This run uses the IHP SG13G2 PDK with a modified .lib file. The gates' delay, capacitance and power values were changed, so the results differ from those of the original IHP SG13G2. The other PDK files (.lef, .gds, wire RC) are unchanged.

==> src/rtl/adc_loopback_responder_if.sv <==
// Pin bundle between the DAC/ADC timing managers (master) and the loopback
// responder (slave).
//
// Strobe semantics: every strobe is an active-low level. The responder samples
// each strobe into a register and acts one cycle later on the edge it sees.
// DAC side:
//   - A WR rising edge with CS low writes DB into the input register chosen by AB.
//   - LDAC low, held for any cycle, copies both input registers into the output registers.
//   - CLR low clears all four DAC registers.
// ADC side:
//   - A CONVST falling edge starts a conversion.
//   - EOC high means a result is waiting to be read.
//   - An RD falling edge asks for the result. It is presented on D with dOe=1
//     after the read delay and held while RD stays low.
//   - RD rising ends the read and drops EOC.
interface adc_loopback_responder_if;
  logic [7:0] DB;
  logic       CS;
  logic       WR;
  logic       AB;
  logic       LDAC;
  logic       CLR;
  logic       CONVST;
  logic       RD;
  logic [7:0] D;
  logic       dOe;
  logic       EOC;
  logic [7:0] overrun;

  modport master (
    output DB, CS, WR, AB, LDAC, CLR, CONVST, RD,
    input  D, dOe, EOC, overrun
  );

  modport slave (
    input  DB, CS, WR, AB, LDAC, CLR, CONVST, RD,
    output D, dOe, EOC, overrun
  );
endinterface

==> src/rtl/adc_loopback_responder.sv <==
// Loopback stand-in for the DAC/ADC board pair. DAC writes land in A/B
// input/output registers, and ADC conversions return the chosen DAC output code.
// Optional feature macro: ADC_NOISE_EN adds LFSR dither on the sample LSB.
module adc_loopback_responder #(
  parameter int CONV_CYCLES = 8,
  parameter int RD_DELAY    = 2,
  parameter int ADC_CHANNEL = 0
) (
  input  logic                        Clk,
  input  logic                        adcRst,
  adc_loopback_responder_if.slave     bus,
  output logic [1:0]                  dbg_state_o
);

  typedef enum logic [1:0] {S_IDLE = 2'd0, S_CONV = 2'd1, S_DONE = 2'd2, S_READ = 2'd3} state_t;

  localparam logic [7:0] CNT_LOAD  = 8'(CONV_CYCLES - 1);
  // Delay counter load for the first READ cycle. Delays of 0 or 1 present D
  // straight from the DONE->READ transition.
  localparam logic [2:0] DCNT_LOAD = 3'((RD_DELAY >= 2) ? (RD_DELAY - 2) : 0);
  localparam bit         FAST_RD   = (RD_DELAY <= 1);

  state_t     state_q, state_d;
  logic       wr_q, wr_p_q, convst_q, convst_p_q, rd_q, rd_p_q;
  logic [7:0] db_q;
  logic       cs_q, ab_q;
  logic [7:0] in_a_q, in_a_d, in_b_q, in_b_d, out_a_q, out_a_d, out_b_q, out_b_d;
  logic [7:0] sample_q, sample_d, cnt_q, cnt_d, overrun_q, overrun_d;
  logic [2:0] dcnt_q, dcnt_d;
  logic [7:0] d_q, d_d;
  logic       doe_q, doe_d, eoc_q, eoc_d, ovr_inc;
  logic       wr_rise, convst_fall, rd_fall, rd_rise;
  logic [7:0] chan_out, conv_src;

  assign wr_rise     = wr_q & ~wr_p_q;
  assign convst_fall = convst_p_q & ~convst_q;
  assign rd_fall     = rd_p_q & ~rd_q;
  assign rd_rise     = rd_q & ~rd_p_q;
  assign chan_out    = (ADC_CHANNEL == 1) ? out_b_q : out_a_q;

`ifdef ADC_NOISE_EN
  logic [7:0] lfsr_q;
  logic       lfsr_fb;
  assign lfsr_fb = lfsr_q[7] ^ lfsr_q[5] ^ lfsr_q[4] ^ lfsr_q[3];
  // Free-running dither source, taps 8,6,5,4.
  always_ff @(posedge Clk or negedge adcRst) begin
    if (!adcRst) lfsr_q <= 8'h01;
    else         lfsr_q <= {lfsr_q[6:0], lfsr_fb};
  end
  assign conv_src = chan_out ^ {7'b0, lfsr_q[0]};
`else
  assign conv_src = chan_out;
`endif

  // DAC register update: CLR wins, and a same-cycle write passes straight to the output on LDAC.
  always_comb begin
    in_a_d  = in_a_q;
    in_b_d  = in_b_q;
    out_a_d = out_a_q;
    out_b_d = out_b_q;
    if (!bus.CLR) begin
      in_a_d  = 8'h00;
      in_b_d  = 8'h00;
      out_a_d = 8'h00;
      out_b_d = 8'h00;
    end else begin
      if (wr_rise && !cs_q) begin
        if (ab_q) in_b_d = db_q;
        else      in_a_d = db_q;
      end
      if (!bus.LDAC) begin
        out_a_d = in_a_d;
        out_b_d = in_b_d;
      end
    end
  end

  // ADC next state: conversion countdown, read delay and overrun detection.
  always_comb begin
    state_d  = state_q;
    cnt_d    = cnt_q;
    dcnt_d   = dcnt_q;
    sample_d = sample_q;
    ovr_inc  = 1'b0;
    case (state_q)
      S_IDLE: begin
        if (convst_fall) begin
          sample_d = conv_src;
          cnt_d    = CNT_LOAD;
          state_d  = S_CONV;
        end
      end
      S_CONV: begin
        ovr_inc = convst_fall;
        if (cnt_q == 8'h00) state_d = S_DONE;
        else                cnt_d   = cnt_q - 8'h01;
      end
      S_DONE: begin
        ovr_inc = convst_fall;
        if (rd_fall) begin
          dcnt_d  = DCNT_LOAD;
          state_d = S_READ;
        end
      end
      S_READ: begin
        if (rd_rise) begin
          // A start edge landing on the return to idle is accepted, not lost.
          if (convst_fall) begin
            sample_d = conv_src;
            cnt_d    = CNT_LOAD;
            state_d  = S_CONV;
          end else begin
            state_d  = S_IDLE;
          end
        end else begin
          ovr_inc = convst_fall;
          if (dcnt_q != 3'd0) dcnt_d = dcnt_q - 3'd1;
        end
      end
      default: state_d = S_IDLE;
    endcase
    overrun_d = (ovr_inc && overrun_q != 8'hFF) ? overrun_q + 8'h01 : overrun_q;
  end

  // ADC outputs: EOC trails DONE by one cycle, D is zero whenever dOe is low.
  always_comb begin
    d_d   = 8'h00;
    doe_d = 1'b0;
    eoc_d = 1'b0;
    case (state_q)
      S_DONE: begin
        eoc_d = 1'b1;
        if (rd_fall && FAST_RD) begin
          doe_d = 1'b1;
          d_d   = sample_q;
        end
      end
      S_READ: begin
        if (!rd_rise) begin
          eoc_d = 1'b1;
          if (doe_q || dcnt_q == 3'd0) begin
            doe_d = 1'b1;
            d_d   = sample_q;
          end
        end
      end
      default: begin
        d_d   = 8'h00;
        doe_d = 1'b0;
        eoc_d = 1'b0;
      end
    endcase
  end

  // All state registers; everything clears asynchronously on adcRst low.
  always_ff @(posedge Clk or negedge adcRst) begin
    if (!adcRst) begin
      state_q    <= S_IDLE;
      wr_q       <= 1'b0;
      wr_p_q     <= 1'b0;
      convst_q   <= 1'b0;
      convst_p_q <= 1'b0;
      rd_q       <= 1'b0;
      rd_p_q     <= 1'b0;
      db_q       <= 8'h00;
      cs_q       <= 1'b0;
      ab_q       <= 1'b0;
      in_a_q     <= 8'h00;
      in_b_q     <= 8'h00;
      out_a_q    <= 8'h00;
      out_b_q    <= 8'h00;
      sample_q   <= 8'h00;
      cnt_q      <= 8'h00;
      dcnt_q     <= 3'd0;
      overrun_q  <= 8'h00;
      d_q        <= 8'h00;
      doe_q      <= 1'b0;
      eoc_q      <= 1'b0;
    end else begin
      state_q    <= state_d;
      wr_q       <= bus.WR;
      wr_p_q     <= wr_q;
      convst_q   <= bus.CONVST;
      convst_p_q <= convst_q;
      rd_q       <= bus.RD;
      rd_p_q     <= rd_q;
      db_q       <= bus.DB;
      cs_q       <= bus.CS;
      ab_q       <= bus.AB;
      in_a_q     <= in_a_d;
      in_b_q     <= in_b_d;
      out_a_q    <= out_a_d;
      out_b_q    <= out_b_d;
      sample_q   <= sample_d;
      cnt_q      <= cnt_d;
      dcnt_q     <= dcnt_d;
      overrun_q  <= overrun_d;
      d_q        <= d_d;
      doe_q      <= doe_d;
      eoc_q      <= eoc_d;
    end
  end

  assign bus.D       = d_q;
  assign bus.dOe     = doe_q;
  assign bus.EOC     = eoc_q;
  assign bus.overrun = overrun_q;
  assign dbg_state_o = state_q;

endmodule

==> src/flat_wrapper.sv <==
// flat-port wrapper written by rule: the top's interface ports become plain ports
module adc_loopback_responder_flat 
#(
  parameter int CONV_CYCLES = 8,
  parameter int RD_DELAY    = 2,
  parameter int ADC_CHANNEL = 0
)
  (Clk, adcRst, dbg_state_o, bus_DB, bus_CS, bus_WR, bus_AB, bus_LDAC, bus_CLR, bus_CONVST, bus_RD, bus_D, bus_dOe, bus_EOC, bus_overrun);
  adc_loopback_responder_if bus_i ();
  input  logic Clk;
  input  logic adcRst;
  output logic [1:0] dbg_state_o;
  input wire logic [$bits(bus_i.DB)-1:0] bus_DB;
  input wire logic [$bits(bus_i.CS)-1:0] bus_CS;
  input wire logic [$bits(bus_i.WR)-1:0] bus_WR;
  input wire logic [$bits(bus_i.AB)-1:0] bus_AB;
  input wire logic [$bits(bus_i.LDAC)-1:0] bus_LDAC;
  input wire logic [$bits(bus_i.CLR)-1:0] bus_CLR;
  input wire logic [$bits(bus_i.CONVST)-1:0] bus_CONVST;
  input wire logic [$bits(bus_i.RD)-1:0] bus_RD;
  output wire logic [$bits(bus_i.D)-1:0] bus_D;
  output wire logic [$bits(bus_i.dOe)-1:0] bus_dOe;
  output wire logic [$bits(bus_i.EOC)-1:0] bus_EOC;
  output wire logic [$bits(bus_i.overrun)-1:0] bus_overrun;
  assign bus_i.DB = bus_DB;
  assign bus_i.CS = bus_CS;
  assign bus_i.WR = bus_WR;
  assign bus_i.AB = bus_AB;
  assign bus_i.LDAC = bus_LDAC;
  assign bus_i.CLR = bus_CLR;
  assign bus_i.CONVST = bus_CONVST;
  assign bus_i.RD = bus_RD;
  assign bus_D = bus_i.D;
  assign bus_dOe = bus_i.dOe;
  assign bus_EOC = bus_i.EOC;
  assign bus_overrun = bus_i.overrun;
  adc_loopback_responder #(.CONV_CYCLES(CONV_CYCLES), .RD_DELAY(RD_DELAY), .ADC_CHANNEL(ADC_CHANNEL)) u_core (.Clk(Clk), .adcRst(adcRst), .bus(bus_i), .dbg_state_o(dbg_state_o));
endmodule
==> config.mk <==
export PLATFORM = ihp-sg13g2
export DESIGN_NAME = adc_loopback_responder_flat
export DESIGN_NICKNAME = d
export VERILOG_FILES = /design/src/rtl/adc_loopback_responder_if.sv /design/src/rtl/adc_loopback_responder.sv /design/src/flat_wrapper.sv
export SDC_FILE = /design/constraint.sdc
export NUM_CORES = 1
export LEC_CHECK = 0
export BUFFER_PORTS_ARGS = -buffer_cell sg13g2_buf_4
export CORE_MARGIN = 20
export CORE_UTILIZATION = 32
export CTS_BUF_LIST = sg13g2_buf_8
export DETAILED_ROUTE_END_ITERATION = 6
export LIB_FILES = /design/modified/sg13g2_stdcell_typ_1p20V_25C.lib
export PLACE_DENSITY = 0.56
export SYNTH_ARGS = -nofsm -noshare
export SYNTH_HDL_FRONTEND = slang
export SYNTH_SLANG_ARGS = --single-unit
==> constraint.sdc <==
create_clock -name Clk -period 1.18 [get_ports Clk]
set_clock_uncertainty 0.05 [all_clocks]
set_input_delay 0.236 -clock Clk [delete_from_list [all_inputs] [get_ports Clk]]
set_output_delay 0.236 -clock Clk [all_outputs]
set_load 0.1 [all_outputs]
==> ihp-sg13g2_excerpts/config.mk <==
# From ihp-sg13g2/config.mk (excerpt)
# The design's config.mk overrides what is set with ?=.
export DONT_USE_CELLS += \
sg13g2_lgcp_1 \
sg13g2_sighold \
sg13g2_slgcp_1 \
sg13g2_dfrbp_2
export IO_PLACER_V ?= Metal2
export IO_PLACER_H ?= Metal3
export CORE_MARGIN ?= 17.5
export PLACE_DENSITY ?= 0.65
export MIN_ROUTING_LAYER    ?= Metal2
export MAX_ROUTING_LAYER    ?= Metal5
==> ihp-sg13g2_excerpts/tech.lef <==
# From ihp-sg13g2/lef/sg13g2_tech.lef (excerpt)
LAYER Metal2
  TYPE ROUTING ;
  DIRECTION VERTICAL ;
  PITCH 0.48 ;
  WIDTH 0.20 ;
END Metal2
LAYER Metal3
  TYPE ROUTING ;
  DIRECTION HORIZONTAL ;
  PITCH 0.42 ;
  WIDTH 0.20 ;
END Metal3
LAYER Metal4
  TYPE ROUTING ;
  DIRECTION VERTICAL ;
  PITCH 0.48 ;
  WIDTH 0.20 ;
END Metal4
LAYER Metal5
  TYPE ROUTING ;
  DIRECTION HORIZONTAL ;
  PITCH 0.42 ;
  WIDTH 0.20 ;
END Metal5
# From ihp-sg13g2/lef/sg13g2_stdcell.lef (excerpt)
SITE CoreSite
  CLASS CORE ;
  SIZE 0.48 BY 3.78 ;
END CoreSite
==> ihp-sg13g2_excerpts/setRC.tcl <==
# From ihp-sg13g2/setRC.tcl (excerpt)
# Resistance in kohm and capacitance in pF, per um of wire. Final timing uses extracted values instead.
set_layer_rc -layer Metal2 -resistance 2.53519E-03 -capacitance 1.69121E-04
set_layer_rc -layer Metal3 -resistance 1.54329E-03 -capacitance 1.82832E-04
set_layer_rc -layer Metal4 -resistance 6.31424E-04 -capacitance 1.66454E-04
set_layer_rc -layer Metal5 -resistance 6.84051E-04 -capacitance 8.57431E-05
set_wire_rc -signal -resistance 2.07259E-03 -capacitance 1.73072E-04
set_wire_rc -clock -resistance 2.48603E-03 -capacitance 1.44812E-04
==> ihp-sg13g2_excerpts/modified/cells.lib <==
/* modified .lib (not the original values) */
/* An excerpt, not the whole library; the values are the modified ones that the flow read. Cells:
   for some kinds of gate, the type with the most total area after synthesis (run 1). It also covers
   part of the worst setup path after synthesis (run 1). Delay tables are given for some arcs of
   that path, cut to the rows and columns near its slews and loads. Of an arc's conditions, only
   those that set its delay on the path are kept. The other tables are samples, cut to their first
   index points. Everything else is left out. */
/* /design/modified/sg13g2_stdcell_typ_1p20V_25C.lib (modified) */
library (sg13g2_stdcell_typ_1p20V_25C) {
  delay_model : table_lookup;
  capacitive_load_unit (1,pf);
  leakage_power_unit : "1pW";
  time_unit : "1ns";
  voltage_unit : "1V";
  input_threshold_pct_fall : 50;
  input_threshold_pct_rise : 50;
  nom_voltage : 1.2;
  output_threshold_pct_fall : 50;
  output_threshold_pct_rise : 50;
  slew_lower_threshold_pct_fall : 20;
  slew_lower_threshold_pct_rise : 20;
  slew_upper_threshold_pct_fall : 80;
  slew_upper_threshold_pct_rise : 80;
  power_lut_template (POWER_7x7ds1) {
    variable_1 : input_transition_time;
    variable_2 : total_output_net_capacitance;
  }
  lu_table_template (TIMING_DELAY_7x7ds1) {
    variable_1 : input_net_transition;
    variable_2 : total_output_net_capacitance;
  }
  power_lut_template (passive_POWER_7x1ds1) {
    variable_1 : input_transition_time;
  }
  cell (sg13g2_a21o_1) {
    area : 12.7008;
    pin (X) {
      direction : "output";
      function : "((A1*A2)+B1)";
      timing () {
        related_pin : "A2";
        timing_sense : positive_unate;
        timing_type : combinational;
        when : "!B1";
        cell_fall (TIMING_DELAY_7x7ds1) {
          index_1 ("0.0186, 0.0966, 0.174");
          index_2 ("0.001, 0.0234");
          values ( \
            "0.135747, 0.222795", \
            "0.177935, 0.265872", \
            "0.207297, 0.29709" \
          );
        }
      }
    }
    pin (A1) {
      direction : "input";
      capacitance : 0.00182078;
    }
    pin (A2) {
      direction : "input";
      capacitance : 0.00188092;
    }
    pin (B1) {
      direction : "input";
      capacitance : 0.00176319;
    }
  }
  cell (sg13g2_a21oi_1) {
    area : 9.072;
    cell_leakage_power : 93.8711;
    pin (Y) {
      direction : "output";
      function : "!((A1*A2)+B1)";
    }
    pin (A1) {
      direction : "input";
      capacitance : 0.00201933;
    }
    pin (A2) {
      direction : "input";
      capacitance : 0.00204316;
    }
    pin (B1) {
      direction : "input";
      capacitance : 0.00192845;
    }
  }
  cell (sg13g2_and2_1) {
    area : 9.072;
    cell_leakage_power : 114.216;
    pin (X) {
      direction : "output";
      function : "(A*B)";
      timing () {
        related_pin : "A";
        timing_sense : positive_unate;
        timing_type : combinational;
        cell_rise (TIMING_DELAY_7x7ds1) {
          index_1 ("0.0186, 0.0966, 0.174");
          index_2 ("0.001, 0.0234");
          values ( \
            "0.0961314, 0.195869", \
            "0.142806, 0.243955", \
            "0.173436, 0.275783" \
          );
        }
      }
    }
    pin (A) {
      direction : "input";
      capacitance : 0.00221203;
    }
    pin (B) {
      direction : "input";
      capacitance : 0.00220642;
    }
  }
  cell (sg13g2_buf_4) {
    area : 14.5152;
    pin (X) {
      direction : "output";
      function : "A";
      timing () {
        related_pin : "A";
        timing_sense : positive_unate;
        timing_type : combinational;
        cell_rise (TIMING_DELAY_7x7ds1) {
          index_1 ("0.0966, 0.174");
          index_2 ("0.001, 0.0936");
          values ( \
            "0.163215, 0.274563", \
            "0.206, 0.320934" \
          );
        }
      }
    }
    pin (A) {
      direction : "input";
      capacitance : 0.00310981;
    }
  }
  cell (sg13g2_buf_8) {
    area : 23.5872;
    cell_leakage_power : 595.713;
    pin (X) {
      direction : "output";
      function : "A";
    }
    pin (A) {
      direction : "input";
      capacitance : 0.00719526;
    }
  }
  cell (sg13g2_dfrbpq_1) {
    area : 48.9888;
    cell_leakage_power : 479.885;
    pin (Q) {
      direction : "output";
      function : "IQ";
      timing () {
        related_pin : "CLK";
        timing_sense : non_unate;
        timing_type : rising_edge;
        cell_rise (TIMING_DELAY_7x7ds1) {
          index_1 ("0.0186, 0.0966");
          index_2 ("0.108, 0.18, 0.3");
          values ( \
            "0.529289, 0.760335, 1.14523", \
            "0.57335, 0.804542, 1.19019" \
          );
        }
      }
    }
    pin (CLK) {
      direction : "input";
      capacitance : 0.00265889;
      internal_power () {
        rise_power (passive_POWER_7x1ds1) {
          index_1 ("0.0186, 0.0966");
          values ( \
            "0.00706995, 0.00682272" \
          );
        }
      }
    }
    pin (D) {
      direction : "input";
      capacitance : 0.00136284;
    }
    pin (RESET_B) {
      direction : "input";
      capacitance : 0.00488319;
    }
    ff (IQ,IQN) {
      clear : "RESET_B'";
      clocked_on : "CLK";
      next_state : "D";
    }
  }
  cell (sg13g2_inv_1) {
    area : 5.4432;
    cell_leakage_power : 61.1131;
    pin (Y) {
      direction : "output";
      function : "!(A)";
      timing () {
        related_pin : "A";
        timing_sense : negative_unate;
        timing_type : combinational;
        cell_rise (TIMING_DELAY_7x7ds1) {
          index_1 ("0.0186, 0.0966");
          index_2 ("0.001, 0.0234");
          values ( \
            "0.0224155, 0.0925376", \
            "0.0434184, 0.138843" \
          );
        }
      }
    }
    pin (A) {
      direction : "input";
      capacitance : 0.00203589;
    }
  }
  cell (sg13g2_mux2_1) {
    area : 18.144;
    cell_leakage_power : 140.413;
    pin (X) {
      direction : "output";
      function : "(!S*A0)+(S*A1)";
      timing () {
        related_pin : "A0";
        timing_sense : positive_unate;
        timing_type : combinational;
        cell_rise (TIMING_DELAY_7x7ds1) {
          index_1 ("0.0186, 0.0966");
          index_2 ("0.001, 0.0234, 0.039");
          values ( \
            "0.0886492, 0.167891, 0.2177", \
            "0.128499, 0.208114, 0.258031" \
          );
        }
      }
      internal_power () {
        related_pin : "S";
        rise_power (POWER_7x7ds1) {
          index_1 ("0.0186, 0.0966, 0.174");
          index_2 ("0.001, 0.0234, 0.039");
          values ( \
            "0.00744295, 0.00775504, 0.00777759", \
            "0.00736805, 0.00766432, 0.00771221", \
            "0.00734247, 0.00758068, 0.00763119" \
          );
        }
      }
    }
    pin (A0) {
      direction : "input";
      capacitance : 0.00261372;
    }
    pin (A1) {
      direction : "input";
      capacitance : 0.00271153;
    }
    pin (S) {
      direction : "input";
      capacitance : 0.00474729;
    }
  }
  cell (sg13g2_nand2_1) {
    area : 7.2576;
    cell_leakage_power : 43.0602;
    pin (Y) {
      direction : "output";
      function : "!(A*B)";
    }
    pin (A) {
      direction : "input";
      capacitance : 0.00210673;
    }
    pin (B) {
      direction : "input";
      capacitance : 0.00217403;
    }
  }
  cell (sg13g2_nand2_2) {
    area : 10.8864;
    pin (Y) {
      direction : "output";
      function : "!(A*B)";
      timing () {
        related_pin : "B";
        timing_sense : negative_unate;
        timing_type : combinational;
        cell_fall (TIMING_DELAY_7x7ds1) {
          index_1 ("0.0186, 0.0966");
          index_2 ("0.001, 0.0468");
          values ( \
            "0.039577, 0.157158", \
            "0.0676795, 0.200781" \
          );
        }
      }
    }
    pin (A) {
      direction : "input";
      capacitance : 0.00408188;
    }
    pin (B) {
      direction : "input";
      capacitance : 0.00417058;
    }
  }
  cell (sg13g2_nor3_1) {
    area : 9.072;
    cell_leakage_power : 52.2963;
    pin (Y) {
      direction : "output";
      function : "!(A+B+C)";
      internal_power () {
        related_pin : "C";
        rise_power (POWER_7x7ds1) {
          index_1 ("0.0186, 0.0966");
          index_2 ("0.001, 0.0234, 0.039");
          values ( \
            "0.00263731, 0.00292742, 0.0029217", \
            "0.00251746, 0.00273695, 0.00275034" \
          );
        }
      }
    }
    pin (A) {
      direction : "input";
      capacitance : 0.00280021;
    }
    pin (B) {
      direction : "input";
      capacitance : 0.0028107;
    }
    pin (C) {
      direction : "input";
      capacitance : 0.00269585;
    }
  }
  cell (sg13g2_nor4_2) {
    area : 21.7728;
    pin (Y) {
      direction : "output";
      function : "!(A+B+C+D)";
      timing () {
        related_pin : "B";
        timing_sense : negative_unate;
        timing_type : combinational;
        cell_fall (TIMING_DELAY_7x7ds1) {
          index_1 ("0.0186, 0.0966");
          index_2 ("0.001, 0.0468");
          values ( \
            "0.0304704, 0.0890598", \
            "0.0644708, 0.139833" \
          );
        }
      }
    }
    pin (A) {
      direction : "input";
      capacitance : 0.00535576;
    }
    pin (B) {
      direction : "input";
      capacitance : 0.00531696;
    }
    pin (C) {
      direction : "input";
      capacitance : 0.00527502;
    }
    pin (D) {
      direction : "input";
      capacitance : 0.00514659;
    }
  }
  cell (sg13g2_o21ai_1) {
    area : 9.072;
    cell_leakage_power : 116.509;
    pin (Y) {
      direction : "output";
      function : "!((A1+A2)*B1)";
      timing () {
        related_pin : "A2";
        timing_sense : negative_unate;
        timing_type : combinational;
        cell_rise (TIMING_DELAY_7x7ds1) {
          index_1 ("0.0966, 0.174");
          index_2 ("0.001, 0.0234");
          values ( \
            "0.0931712, 0.267112", \
            "0.115055, 0.304003" \
          );
        }
      }
    }
    pin (A1) {
      direction : "input";
      capacitance : 0.00225894;
    }
    pin (A2) {
      direction : "input";
      capacitance : 0.0022382;
    }
    pin (B1) {
      direction : "input";
      capacitance : 0.00215045;
    }
  }
  cell (sg13g2_or2_1) {
    area : 9.072;
    cell_leakage_power : 110.299;
    pin (X) {
      direction : "output";
      function : "(A+B)";
      timing () {
        related_pin : "A";
        timing_sense : positive_unate;
        timing_type : combinational;
        cell_rise (TIMING_DELAY_7x7ds1) {
          index_1 ("0.0186, 0.0966, 0.174");
          index_2 ("0.001, 0.0234");
          values ( \
            "0.0749677, 0.162714", \
            "0.124395, 0.212837", \
            "0.156271, 0.245869" \
          );
        }
      }
    }
    pin (A) {
      direction : "input";
      capacitance : 0.00182687;
    }
    pin (B) {
      direction : "input";
      capacitance : 0.00169987;
    }
  }
}
The following results are with the modified .lib, not the original.
Yosys cells after proc, flatten, opt, wreduce, memory -nomap -nowiden
Index checks and enable logic that the tools add are counted.
{"block": "op_classes", "n_addsub": 3, "n_eq_ne": 12, "n_mux": 32, "bitwise_logic": 8, "n_reduce_logical": 16}
{"operator": "8-bit 2-to-1 mux", "count": 13}
{"operator": "8-bit one-hot mux with 3 select lines", "count": 1}
{"operator": "8-bit one-hot mux with 2 select lines", "count": 1}
{"operator": "2-bit by 1-bit inequality test with 1-bit output, second input constant", "count": 5}
{"operator": "3-bit 2-to-1 mux", "count": 3}
{"operator": "8-bit by 1-bit adder with 8-bit output, second input constant", "count": 1}
{"operator": "8-bit zero test", "count": 1}
{"operator": "2-bit 2-to-1 mux", "count": 4}
{"operator": "8-bit inequality test, second input constant", "count": 1}
{"operator": "2-bit one-hot mux with 4 select lines", "count": 1}
{"operator": "4-bit AND reduction", "count": 2}
{"operator": "8-bit by 1-bit subtractor with 8-bit output, second input constant", "count": 1}
{"operator": "1-bit 2-to-1 mux", "count": 6}
{"operator": "2-bit inequality test, second input constant", "count": 3}
{"operator": "3-bit one-hot mux with 2 select lines", "count": 1}
{"operator": "3-bit nonzero test", "count": 2}
{"operator": "1-bit bitwise AND", "count": 4}
{"operator": "2-bit equality test, second input constant", "count": 2}
{"operator": "1-bit NOT", "count": 4}
{"operator": "1-bit one-hot mux with 2 select lines", "count": 2}
{"operator": "2-bit nonzero test", "count": 2}
{"operator": "3-bit zero test", "count": 1}
{"operator": "3-bit AND reduction", "count": 1}
{"operator": "3-bit by 1-bit subtractor with 3-bit output, second input constant", "count": 1}
{"operator": "7 further kinds", "count": 8}
{"block": "totals", "ff_bits": 71, "in_bits": 17, "output_inout_bits": 20, "word_cells": 90}

Depth between registers and ports, before layout
Gate-level depths: netlist (run 1).
{"block": "logic_depth", "depth_word": 6, "ltp_mapped": 6, "ltp_nobuf": 4}

Worst setup path after synthesis (run 1)
OpenSTA, ideal clock, no wires.
{"block": "synth_path", "path_kind": "flip-flop to flip-flop", "start": "register u_core.state_q[1] (netlist: u_core.dbg_state_o[1])", "end": "register u_core.overrun_q[7] (netlist: u_core.bus.overrun[7])", "setup_time_ps": 147, "arrival_time_ps": 1441, "t_required_ps": 983, "slack_ps": -458, "path_stages_with_launch": 7, "period_less_slack_ps": 1638, "cell_sequence": "dfrbpq_1 > buf_8 > nand2_2 > o21ai_1 > buf_4 > nor4_2 > a21o_1"}
{"block": "synth_between", "elab_chain_len": 4, "word_cells_on_any_way": 6, "classes_between": "eq/ne (3); mux (1); reduce/logical (2)"}
{"item": "from (decl)", "line": "adc_loopback_responder.sv:23", "source": "state_t state_q, state_d;"}
{"item": "from (signal assigned)", "line": "adc_loopback_responder.sv:180", "source": "state_q <= state_d;"}
{"item": "2-bit by 1-bit equality test with 1-bit output or 2-bit equality test (tied branches)", "line": "adc_loopback_responder.sv:85", "source": "case (state_q)"}
{"item": "2-bit OR reduction (no line)"}
{"item": "1-bit one-hot mux with 2 select lines *", "line": "adc_loopback_responder.sv:85"}
{"item": "1-bit logical AND *", "line": "adc_loopback_responder.sv:122", "source": "overrun_d = (ovr_inc && overrun_q != 8'hFF) ? overrun_q + 8'h01 : overrun_q;"}
{"item": "to (signal assigned)", "line": "adc_loopback_responder.sv:197", "source": "overrun_q <= overrun_d;"}
{"item": "to (decl)", "line": "adc_loopback_responder.sv:28", "source": "logic [7:0] sample_q, sample_d, cnt_q, cnt_d, overrun_q, overrun_d;"}
Mark *: on every way between the ends. The rest lies on a longest branch, timed or not.
A chain may end at the register's enable or synchronous reset.

Worst setup path in the final report (run 1)
{"block": "layout_path", "start": "register u_core.state_q[0] (netlist: u_core.dbg_state_o[0])", "end": "output port dbg_state_o[0]"}
{"item": "to (decl)", "line": "flat_wrapper.sv:12", "source": "output logic [1:0] dbg_state_o;"}
No word-level cell between the ends.

Use of the excerpt's cells after synthesis (run 1)
{"cell": "dfrbpq_1", "count": 71, "total_area_um2": 3478.2}
{"cell": "mux2_1", "count": 16, "total_area_um2": 290.3}
{"cell": "nor3_1", "count": 23, "total_area_um2": 208.7}
{"cell": "and2_1", "count": 19, "total_area_um2": 172.4}
{"cell": "a21oi_1", "count": 14, "total_area_um2": 127.0}
{"cell": "o21ai_1", "count": 14, "total_area_um2": 127.0}
{"cell": "or2_1", "count": 13, "total_area_um2": 117.9}
{"cell": "inv_1", "count": 20, "total_area_um2": 108.9}
{"cell": "nand2_1", "count": 11, "total_area_um2": 79.8}
{"cell": "buf_8", "count": 2, "total_area_um2": 47.2}
{"cell": "a21o_1", "count": 3, "total_area_um2": 38.1}
{"cell": "buf_4", "count": 2, "total_area_um2": 29.0}
{"cell": "nor4_2", "count": 1, "total_area_um2": 21.8}
{"cell": "nand2_2", "count": 1, "total_area_um2": 10.9}
{"cell": "types not in the excerpt (16)", "count": 65, "total_area_um2": 638.6}
{"cell": "total", "count": 275, "total_area_um2": 5495.7}

Worst setup path after synthesis (run 1), arc by arc
OpenSTA, ideal clock, no wires.
{"block": "synth_path_start", "path_kind": "flip-flop to flip-flop", "launch_clock_arrival_ns": 0.0000}
{"cell": "dfrbpq_1", "arc": "CLK->Q", "edge_in_out": "rise->rise", "input_slew_ns": 0.0000, "load_pF": 0.1090, "cell_delay_ns": 0.5222, "t_out_ns": 0.5222}
{"cell": "buf_8", "arc": "A->X", "edge_in_out": "rise->rise", "input_slew_ns": 0.5179, "load_pF": 0.0249, "cell_delay_ns": 0.2822, "t_out_ns": 0.8044}
{"cell": "nand2_2", "arc": "B->Y", "edge_in_out": "rise->fall", "input_slew_ns": 0.0685, "load_pF": 0.0063, "cell_delay_ns": 0.0722, "t_out_ns": 0.8766}
{"cell": "o21ai_1", "arc": "A2->Y", "edge_in_out": "fall->rise", "input_slew_ns": 0.1208, "load_pF": 0.0055, "cell_delay_ns": 0.1359, "t_out_ns": 1.0125}
{"cell": "buf_4", "arc": "A->X", "edge_in_out": "rise->rise", "input_slew_ns": 0.1103, "load_pF": 0.0285, "cell_delay_ns": 0.2041, "t_out_ns": 1.2166}
{"cell": "nor4_2", "arc": "B->Y", "edge_in_out": "rise->fall", "input_slew_ns": 0.0704, "load_pF": 0.0066, "cell_delay_ns": 0.0615, "t_out_ns": 1.2781}
{"cell": "a21o_1", "arc": "A2->X", "edge_in_out": "fall->fall", "input_slew_ns": 0.0658, "load_pF": 0.0014, "cell_delay_ns": 0.1628, "t_out_ns": 1.4408}
{"block": "synth_path_end", "arrival_time_ns": 1.4408, "t_required_ns": 0.9828, "slack_ns": -0.4581}

The following results are with the modified .lib, not the original.
==> key figures, run 1 <==
Run status
  • Status: finished, violations left
  • Failing checks: fanout limit, setup timing

Yosys
  • Syn Nets: 292
  • Post-synth cell types: 30
  • Synthesized cell area: 5500 µm²
  • Yosys Warn Count: 1
  • Seq/Total Area, Yosys: 63.3%
  • Main synth FF type: dfrbpq_1
  • Syn_area_per_cell: 20.0 µm²
  • Post-Synthesis Cells: 275
  • Synthesized flop and latch total: approximately 70

Clock network
  • CTS tree: built
  • CTS H-Tree Depth: 4
  • Clk sinks: 71
  • Clk buf depth: 2
  • Reg clk slew, reported paths: 0.04 ns
  • Root Buffer Master: buf_8
  • Insertion delay to the later sink of the worst-skew pair: 0.32 ns
  • Total CTS buffers: 17

Setup path
  • CP Capture Type: primary output
  • Crit path launch: u_core.dbg_state_o[0]
  • Worst EP required: 0.89 ns
  • CP delay by family, top: buffers and inverters
  • WP data arrival: between 0.9 and 1 ns
  • Crit Path Category: flop to primary output
  • Flop2flop setup slack: 0 ns
  • Worst path cell trace: buf_8 -> buf_16 -> buf_16
  • CP max FO: 4
  • Worst Path Buf+Inv: 3
  • Reg-to-Reg Start: u_core.cnt_q[1]
  • CP max stage cell: dfrbpq_2
  • Crit-path most repeated cell: buf_16
  • Worst setup SP type: flop
  • Slowest stage delay, CP: about 0.24 ns

Finish
  • Share of layout cells above drive strength 1: 26.0%
  • Final net count: 416
  • Area of the multi-input gates: 1890 µm²
  • Synth-to-Final Area Change: 35.7%
  • Seq. cell area: between 3000 and 4000 µm²
  • N_diodes: 0
  • Fill cells: 965
  • Post-route cell area: 7460 µm²

Timing
  • Max Slew Vio Count: 0
  • Worst Max-Slew Pin Slew: 0.274 ns
  • Worst setup margin: -0.0357 ns
  • Fin crit period: 1.22 ns
  • Rel. slew slack: 89.1%
  • Final hold vios: 0
  • RSZ-0062 raised after global routing: yes
  • Fmax: ~820 MHz
  • Final setup violation count: 2
  • Pins over their fanout limit: 1
  • Period utilization: 103%

Drt
  • Post-DRT Antenna Nets: 0
  • Drt first pass iters: 4
  • Final wirelength: approximately 8.6 mm
  • Vias after detailed routing: roughly 2200
  • Vias per std cell: 5.39
  • Number of remaining DRC errors: 0
  • Post-DR wirelength/cell: between 20 and 25 µm
  • DRT iter0 DRCs: 86

Placement
  • I/O Buffers: 36
  • DP Area: approximately 6300 µm²
  • Post-DP HPWL: 6.09 mm
  • Gpl congestion: 0.480

Global routing
  • Initial antenna violation count: 0
  • Vias in the first global route: 2421
  • Gr usage total: 4.35%
  • First-pass GRT wire length: between 10 and 15 mm
  • Largest net degree at the start of global routing: 17
  • Gr ovfl total: 0

Floorplan
  • I/O pins: 37
  • Die H: 171 µm
  • Initial Util: 33.7%
  • Die Area: between 20000 and 30000 µm²
  • TAP cells: 0
  • Row Count: 33
  • Die Span X: 171 µm
  • Total core area: 16300 µm²

Flow run
  • Max cap viols: 0

Pwr
  • Power density cells: around 760 nW/µm²
  • Peak supply drop: 9.47 mV
  • Final Total Pwr: between 5 and 6 mW
  • Leakage: around 340 nW

Min path
  • Hold_sp: bus_CLR
  • Type of the worst min-delay path: input port to flop
## worst register-to-register path: stages, from the launching register on
cell and delay (ns):
dfrbpq_2 0.22, or4_1 0.31, or3_1 0.25, o21ai_1 0.12
a21oi_1 0.10
## cell usage after synthesis (2+ instances only)
master,count,area share [%]
a21o_1,3,0.69
nand2_1,11,1.5
buf_4,2,0.53
nand4_1,2,0.40
nand2b_1,5,0.83
nand3_1,3,0.50
and3_1,8,1.8
o21ai_1,14,2.3
buf_2,2,0.33
buf_1,3,0.40
a22oi_1,2,0.39
or2_1,13,2.1
nor4_1,8,1.6
a21oi_1,14,2.3
dfrbpq_1,71,63
mux2_1,16,5.3
nor2_1,12,1.6
inv_1,20,2.0
nor2b_1,13,2.1
and2_1,19,3.1
nor3_1,23,3.8
buf_8,2,0.86
nor2_2,2,0.40
## sequential cells by signal, indices dropped and copies added, names as in the netlist
register and cells:
u_core.in_a_q 8, u_core.wr_p_q 1, u_core.rd_p_q 1, u_core.convst_q 1, u_core.bus.dOe 1, u_core.chan_out 8
u_core.db_q 8, u_core.cs_q 1, u_core.ab_q 1, u_core.bus.EOC 1, u_core.wr_q 1, u_core.sample_q 8
u_core.bus.overrun 8, u_core.cnt_q 8, u_core.dbg_state_o 2, u_core.dcnt_q 3, u_core.rd_q 1, u_core.bus.D 8
u_core.convst_p_q 1
## placed cells by master, fill, tap and decap left out, types with 2 or more instances in the layout
master         synthesis  routed
a21o_1                 3       2
a21oi_1               14      12
a21oi_2                0       2
a22oi_1                2       2
and2_1                19      19
and3_1                 8       8
buf_1                  3      40
buf_16                 0       3
buf_2                  2      15
buf_4                  2      34
buf_8                  2      26
dfrbpq_1              71      62
dfrbpq_2               0       9
dlygate4sd3_1          0      13
inv_1                 20      35
mux2_1                16      16
nand2_1               11      10
nand2_2                1       2
nand2b_1               5       3
nand2b_2               0       2
nand3_1                3       3
nand4_1                2       2
nor2_1                12      10
nor2_2                 2       4
nor2b_1               13      12
nor2b_2                1       2
nor3_1                23      21
nor3_2                 0       2
nor4_1                 8       4
nor4_2                 1       5
o21ai_1               14      14
or2_1                 13      13
## cell families (layout without fill, tap and decap cells)
| kind of cell | count (synthesis) | after routing | share of synthesized area, % |
|---|---|---|---|
| AOI/OAI and AO/OA | 34 | 34 | 5.97 |
| buffers and inverters | 29 | 166 | 4.09 |
| DFF | 71 | 71 | 63.3 |
| muxes | 16 | 16 | 5.28 |
| and+or+nand+nor | 125 | 125 | 21.4 |
## where the power goes
| group | total (mW) | switching (mW) | internal [mW] |
|---|---|---|---|
| Combinational | 1.74 | 1.11 | 0.629 |
| Clock | 1.33 | 0.616 | 0.716 |
| Sequential | 2.59 | 0.153 | 2.43 |
| Total | 5.66 | 1.88 | 3.78 |
## repair_timing
action | in CTS | in global routing
hold buffers | 13 | 0
setup endpoints to repair | 11 | 53
gates resized for setup | 13 | 32
pin swaps | 3 | 22
setup buffers | 5 | 8
endpoints found under the hold margin | 13 | 0
## routing by layer
metal,wire [µm],part of all wire (%),global-route usage (%),vias up
Metal5,0,0,0,-
Metal4,46,0.54,0,0
Metal3,3780,44,6.85,10
Metal2,4760,55,11.0,954
Metal1,-,-,-,1256
## final timing paths
check / end / cells after the start
worst max-delay path: dbg_state_o[0] / 3
worst min-delay path: u_core.in_a_q[5] / 2
worst max register to register: u_core.cnt_q[7] / 4
worst min register to register: u_core.wr_p_q / 0
max in group asynchronous: u_core.bus.dOe / 3
min in group asynchronous: u_core.cnt_q[2] / 1
## through the flow
stage / hold WS [ns] / TNS, ns / worst slack (ns) / util (%) / std cells
2_1_floorplan: 0.174 / -4.77 / -0.218 / - / 275
3_3_place_gp: 0.177 / 0 / 0.00433 / 38.9 / 354
3_5_place_dp: 0.177 / -0.0939 / -0.0319 / 38.9 / 354
4_1_cts: 0.0666 / -0.148 / -0.0509 / 44.2 / 404
5_1_grt: 0.0641 / -1.48 / -0.0897 / 45.8 / 412
6_report: 0.0840 / -0.0387 / -0.0357 / 45.8 / 412
## cell type report
class | instances | area share [%]
inverters | 20 | 1.46
multi-input cells | 175 | 25.3
repair buffers | 114 | 19.9
clock buffers | 17 | 5.38
flip-flops and latches | 71 | 46.9
clock inverters | 15 | 1.10
Power figures use the tool's default switching activity.
==> run 2, diff against run 1 <==
--- a/config.mk
+++ b/config.mk
@@ -5,7 +5,7 @@
 export SDC_FILE = /design/constraint.sdc
 export NUM_CORES = 1
 export LEC_CHECK = 0
-export BUFFER_PORTS_ARGS = -buffer_cell sg13g2_buf_4
+export BUFFER_PORTS_ARGS = -buffer_cell sg13g2_buf_2
 export CORE_MARGIN = 20
 export CORE_UTILIZATION = 32
 export CTS_BUF_LIST = sg13g2_buf_8
The following results are with the modified .lib, not the original.
==> key figures, run 2 (synthesized netlist as in run 1, its figures left out) <==
Setup path
  • Crit Path Category: flop to flop
  • Setup crit end: u_core.cnt_q[5]
  • CP delay by family, top: simple AND/OR/NAND/NOR gates
  • WP data arrival: 1.31 ns (+0.38 ns)
  • Reg2Reg Depth: 5 (+1)
  • Crit path launch: u_core.cnt_q[2]
  • Stages on worst setup path: 5 (+2)
  • Reg-to-Reg Start: u_core.cnt_q[2]
  • CP max stage cell: or4_1
  • CP max FO: 5 (+1)
  • RR Endpoint: u_core.cnt_q[5]
  • CP Capture Type: flop
  • Worst path cell trace: or4_1 -> buf_1 -> o21ai_1 -> and2_1 -> a21oi_2
  • Worst EP required: 1.30 ns (+0.41 ns)
  • Slowest stage delay, CP: 0.31 ns (+0.07 ns)
  • Flop2flop setup slack: -0.007 ns (about the same)
  • Worst setup SP type: flop
  • Worst Path Buf+Inv: 1 (-2)

Run status
  • Failing checks: fanout limit, setup timing
  • Status: finished, violations left

Clock network
  • CTS tree: built
  • Total CTS buffers: 17 (unchanged)
  • Clk buf depth: 2 (unchanged)
  • Reg clk slew, reported paths: 0.05 ns (about the same)
  • CTS H-Tree Depth: 4 (unchanged)
  • Clk sinks: 71 (unchanged)
  • Insertion delay to the later sink of the worst-skew pair: 0.32 ns (about the same)
  • Root Buffer Master: buf_8

Floorplan
  • Initial Util: 33.7% (unchanged)
  • TAP cells: 0 (unchanged)
  • Die Span X: 171 µm (unchanged)
  • Total core area: 16300 µm² (unchanged)
  • I/O pins: 37 (unchanged)
  • Die H: 171 µm (unchanged)
  • Die Area: 29300 µm² (unchanged)
  • Row Count: 33 (unchanged)

Timing
  • Fin crit period: 1.19 ns (-0.0286 ns)
  • Worst Max-Slew Pin Slew: 0.317 ns (+0.0430 ns)
  • Fmax: 842 MHz (+2.4%)
  • Max Slew Vio Count: 0 (unchanged)
  • WHS: 0.141 ns (+0.0568 ns)
  • Final setup violation count: 3 (+1)
  • Rel. slew slack: 87.4% (-1.7 points)
  • Final hold vios: 0 (unchanged)
  • RSZ-0062 raised after global routing: yes
  • Pins over their fanout limit: 1 (unchanged)
  • Period utilization: 101% (-2.4 points)
  • Worst setup margin: -0.00704 ns (+0.0286 ns)

Placement
  • Gpl congestion: 0.483 (+0.56%)
  • DP Worst Slack: -0.0440 ns (-0.0120 ns)
  • DP Area: 6140 µm² (-3.1%)
  • I/O Buffers: 36 (unchanged)
  • Post-DP HPWL: 6.14 mm (+0.81%)

Pwr
  • Logic pwr share: 29.9% (-0.9 points)
  • Cell-internal power: 3.72 mW (-1.6%)
  • Sequential Power Share: 46.5% (+0.8 points)
  • Sw Ratio: 33.3% (+0.065 points)
  • Peak supply drop: 12.0 mV (+27%)
  • Power density cells: 771 nW/µm² (+1.6%)
  • Clock share of power: 23.6% (about the same)
  • Net Switching: 1.86 mW (-1.3%)
  • Leakage: 347 nW (+0.62%)

Global routing
  • Gr ovfl total: 0 (unchanged)
  • Initial antenna violation count: 0 (unchanged)
  • First-pass GRT wire length: 13.5 mm (-5.7%)
  • Vias in the first global route: 2292 (-5.3%)
  • Gr usage total: 4.10% (-0.25 points)
  • Largest net degree at the start of global routing: 17 (unchanged)

Drt
  • Final wirelength: 8.34 mm (-2.9%)
  • Drt first pass iters: 4 (unchanged)
  • Number of remaining DRC errors: 0 (unchanged)
  • Vias per std cell: 5.31 (-1.4%)
  • Post-DR wirelength/cell: 20.4 µm (-2.2%)
  • Post-DRT Antenna Nets: 0 (unchanged)
  • DRT iter0 DRCs: 97 (+13%)
  • Vias after detailed routing: 2173 (-2.1%)

Min path
  • Hold Crit Depth: 2 (unchanged)
  • Type of the worst min-delay path: input port to flop

Flow run
  • Max cap viols: 0 (unchanged)

Finish
  • Synth-to-Final Area Change: 31.6%
  • Post-route cell area: 7230 µm² (-3.0%)
  • Share of layout cells above drive strength 1: 26.4% (+0.43 points)
  • Final net count: 413 (-0.72%)
  • Most frequent cells in the layout: dfrbpq_1 (62), buf_2 (44), inv_1 (35), buf_1 (35), buf_8 (26)
  • N_diodes: 0 (unchanged)
  • Commonest non-fill, non-tap cell in the layout: dfrbpq_1
-- run 2: power groups by stage --
stage | sequential (mW) | clock (mW) | combinational [mW]
after floorplan | 3.17 | 0 | 0.534
after global placement | 2.60 | 0 | 1.42
after detailed placement | 2.61 | 0 | 1.43
after CTS | 2.59 | 1.37 | 1.54
after global routing | 2.63 | 1.47 | 1.81
final | 2.59 | 1.32 | 1.67
-- run 2: layout make-up --
| cell class | instances | area (µm²) |
|---|---|---|
| Multi-Input combinational cell | 175 | 1890 |
| Fill cell | 977 | 9060 |
| Clock buffer | 17 | 401 |
| Inverter | 20 | 109 |
| Sequential cell | 71 | 3490 |
| Timing Repair Buffer | 111 | 1250 |
| Clock inverter | 15 | 81.6 |
-- run 2: how the worst min path moves through the flow --
stage	startpoint	to	slack, ns
after floorplan	u_core.wr_q	u_core.wr_p_q	0.17
final	bus_CLR	u_core.in_a_q[6]	0.14
after global placement	u_core.wr_q	u_core.wr_p_q	0.18
after global routing	bus_CLR	u_core.in_a_q[6]	0.12
after CTS	bus_CLR	u_core.in_a_q[6]	0.12
after detailed placement	u_core.wr_q	u_core.wr_p_q	0.18
-- run 2: timing repair --
item / 4_1_cts / 5_1_grt
setup endpoints to repair: 23 / 56
pin swaps: 7 / 23
hold buffers: 13 / 0
setup buffers: 4 / 8
hold endpoints to repair: 13 / 0
resized for setup: 15 / 30
cloned: 0 / 0
-- run 2: per-stage QoR --
step | instances | util, % | power, mW | TNS [ns]
final | 409 | 44.4 | 5.58 | -0.0154
after global routing | 409 | 44.4 | 5.91 | -2.46
after CTS | 401 | 42.8 | 5.51 | -0.0831
after detailed placement | 352 | 37.7 | 4.04 | -0.124
after global placement | 352 | 37.7 | 4.02 | 0
after floorplan | 275 | - | 3.71 | -4.77
-- run 2: worst reg2reg max path: cells and delay by family (launching register included) --
kind	cells	stage delay, ns
flip-flops	1	0.23
AND/OR/NAND/NOR	2	0.46
AO/OA/AOI/OAI	2	0.17
buffers and inverters	1	0.14
-- run 2: routing by layer --
metal   wire (µm)  global-route usage [%]  up-vias
Metal1          -                       -     1245
Metal4         61                       0        0
Metal5          0                       0        -
Metal2       4630                    10.2      913
Metal3       3650                    6.62       15
==> run 3, diff against run 2 <==
--- a/config.mk
+++ b/config.mk
@@ -6,12 +6,14 @@
 export NUM_CORES = 1
 export LEC_CHECK = 0
 export BUFFER_PORTS_ARGS = -buffer_cell sg13g2_buf_2
+export CELL_PAD_IN_SITES_DETAIL_PLACEMENT = 0
+export CELL_PAD_IN_SITES_GLOBAL_PLACEMENT = 2
 export CORE_MARGIN = 20
 export CORE_UTILIZATION = 32
 export CTS_BUF_LIST = sg13g2_buf_8
 export DETAILED_ROUTE_END_ITERATION = 6
 export LIB_FILES = /design/modified/sg13g2_stdcell_typ_1p20V_25C.lib
-export PLACE_DENSITY = 0.56
+export PLACE_DENSITY = 0.73
 export SYNTH_ARGS = -nofsm -noshare
 export SYNTH_HDL_FRONTEND = slang
 export SYNTH_SLANG_ARGS = --single-unit
The following results are with the modified .lib, not the original.
==> key figures, run 3 (synthesized netlist as in run 1, its figures left out) <==
Finish
  • Post-route cell area: 7240 µm² (+0.13%)
  • Final net count: 412 (-0.24%)
  • Commonest non-fill, non-tap cell in the layout: dfrbpq_1
  • N_diodes: 0 (unchanged)
  • Finished Layout Cells: 408 (-0.24%)
  • Most frequent cells in the layout: dfrbpq_1 (62), buf_1 (40), inv_1 (35)
  • Core Util, Final: 44.5% (+0.056 points)
  • Share of layout cells above drive strength 1: 24.5% (-1.9 points)
  • Synth-to-Final Area Change: 31.7%
  • Fill cells: 963 (-1.4%)

Global routing
  • Gr ovfl total: 0 (unchanged)
  • Largest net degree at the start of global routing: 17 (unchanged)
  • First-pass GRT wire length: 14.1 mm (+4.7%)
  • Initial antenna violation count: 0 (unchanged)
  • Gr usage total: 4.30% (+0.20 points)
  • Vias in the first global route: 2394 (+4.5%)

Drt
  • Vias after detailed routing: 2214 (+1.9%)
  • Post-DRT Antenna Nets: 0 (unchanged)
  • Drt first pass iters: 4 (unchanged)
  • Final wirelength: 8.62 mm (+3.3%)
  • Vias per std cell: 5.43 (+2.1%)
  • DRT iter0 DRCs: 50 (-48%)
  • Number of remaining DRC errors: 0 (unchanged)
  • Post-DR wirelength/cell: 21.1 µm (+3.6%)

Setup path
  • Worst setup SP type: flop
  • CP Capture Type: flop
  • Flop2flop setup slack: -0.05 ns (-0.04 ns)
  • CP max FO: 8 (+3)
  • Worst EP required: 1.32 ns (+0.02 ns)
  • WP data arrival: 1.37 ns (+0.06 ns)
  • Crit Path Category: flop to flop

Timing
  • WHS: 0.134 ns (-0.00685 ns)
  • RSZ-0062 raised after global routing: yes
  • Max Slew Vio Count: 0 (unchanged)
  • Fmax: 812 MHz (-3.6%)
  • Rel. slew slack: 87.1% (-0.26 points)
  • Worst Max-Slew Pin Slew: 0.323 ns (+0.00663 ns)
  • Worst setup margin: -0.0511 ns (-0.0440 ns)
  • Period utilization: 104% (+3.7 points)
  • Final setup violation count: 8 (+5)
  • Final hold vios: 0 (unchanged)
  • Pins over their fanout limit: 1 (unchanged)
  • Fin crit period: 1.23 ns (+0.0440 ns)

Floorplan
  • Die Area: 29300 µm² (unchanged)
  • TAP cells: 0 (unchanged)
  • Die Span X: 171 µm (unchanged)
  • Initial Util: 33.7% (unchanged)
  • I/O pins: 37 (unchanged)
  • Die H: 171 µm (unchanged)
  • Row Count: 33 (unchanged)
  • Total core area: 16300 µm² (unchanged)

Pwr
  • Sw Ratio: 33.8% (+0.49 points)
  • Sequential Power Share: 46.3% (-0.2 points)
  • Cell-internal power: 3.70 mW (-0.43%)
  • Net Switching: 1.89 mW (+1.8%)
  • Peak supply drop: 16.0 mV (+34%)
  • Clock share of power: 24.2% (+0.6 points)
  • Leakage: 349 nW (+0.51%)
  • Logic pwr share: 29.5% (-0.4 points)
  • Power density cells: 773 nW/µm² (+0.19%)

Placement
  • Cells after DPL: 355 (+0.85%)
  • I/O Buffers: 36 (unchanged)
  • Gpl congestion: 0.477 (-1.2%)
  • DP Area: 6150 µm² (+0.21%)
  • Post-DP HPWL: 6.22 mm (+1.3%)

Run status
  • Status: finished, violations left
  • Failing checks: fanout limit, setup timing

Clock network
  • Clk buf depth: 2 (unchanged)
  • CTS tree: built
  • Root Buffer Master: buf_8
  • CTS H-Tree Depth: 4 (unchanged)
  • Insertion delay to the later sink of the worst-skew pair: 0.33 ns (about the same)
  • Total CTS buffers: 17 (unchanged)
  • Reg clk slew, reported paths: 0.04 ns (about the same)
  • Clk sinks: 71 (unchanged)

Min path
  • Type of the worst min-delay path: input port to flop

Flow run
  • Max cap viols: 0 (unchanged)
-- run 3: changes by cell type in the layout (fill, tap and decap cells not counted), sizes merged --
cell	previous run	this run
buf	115	114
-- run 3: final cells by class --
class                           count  area [µm²]  share of cell area (%)
Clock buffer                       17         401                    5.54
Sequential cell                    71        3490                    48.3
Timing Repair Buffer              110        1280                    17.6
Clock inverter                     15        81.6                    1.13
Inverter                           20         109                    1.50
Multi-Input combinational cell    175        1880                    25.9
-- run 3: what timing repair did --
item,CTS,global route
setup buffers,2,7
setup endpoints to repair,32,57
resized for setup,19,28
pin swaps,1,20
hold buffers,13,0
endpoints found under the hold margin,13,0
-- run 3: power groups by stage --
stage	Combinational (mW)	Sequential (mW)	Clock, mW
after floorplan	0.534	3.17	0
after CTS	1.55	2.60	1.40
after detailed placement	1.45	2.62	0
after global routing	1.80	2.63	1.51
after global placement	1.44	2.61	0
final	1.65	2.59	1.35
-- run 3: path summary, 6_finish.rpt --
check,startpoint,to,depth (start not counted)
worst max-delay path,u_core.convst_q,u_core.bus.overrun[5],4
worst min-delay path,bus_CLR,u_core.in_a_q[4],2
worst max register to register,u_core.convst_q,u_core.bus.overrun[5],4
worst min register to register,u_core.wr_q,u_core.wr_p_q,0
max in group asynchronous,adcRst,u_core.db_q[2],3
min in group asynchronous,adcRst,u_core.cnt_q[3],1
-- run 3: layer usage --
metal	vias to the layer above	wire (µm)	GRT usage [%]
Metal5	-	0	0
Metal4	0	7	0
Metal3	6	3830	6.96
Metal2	962	4770	10.7
Metal1	1246	-	-
-- run 3: worst max-delay path, stage by stage, from the launching register on --
cell and delay, ns:
dfrbpq_1 0.20, nand2b_1 0.18, buf_2 0.25, nor4_2 0.19
mux2_1 0.23
-- run 3: per-stage QoR --
| step | total power, mW | TNS (ns) | setup slack (ns) |
|---|---|---|---|
| floorplan | 3.71 | -4.77 | -0.218 |
| global placement | 4.05 | -0.167 | -0.0267 |
| detailed placement | 4.06 | -0.380 | -0.0581 |
| CTS | 5.55 | -0.347 | -0.0519 |
| global route | 5.94 | -2.71 | -0.140 |
| finish | 5.59 | -0.179 | -0.0511 |
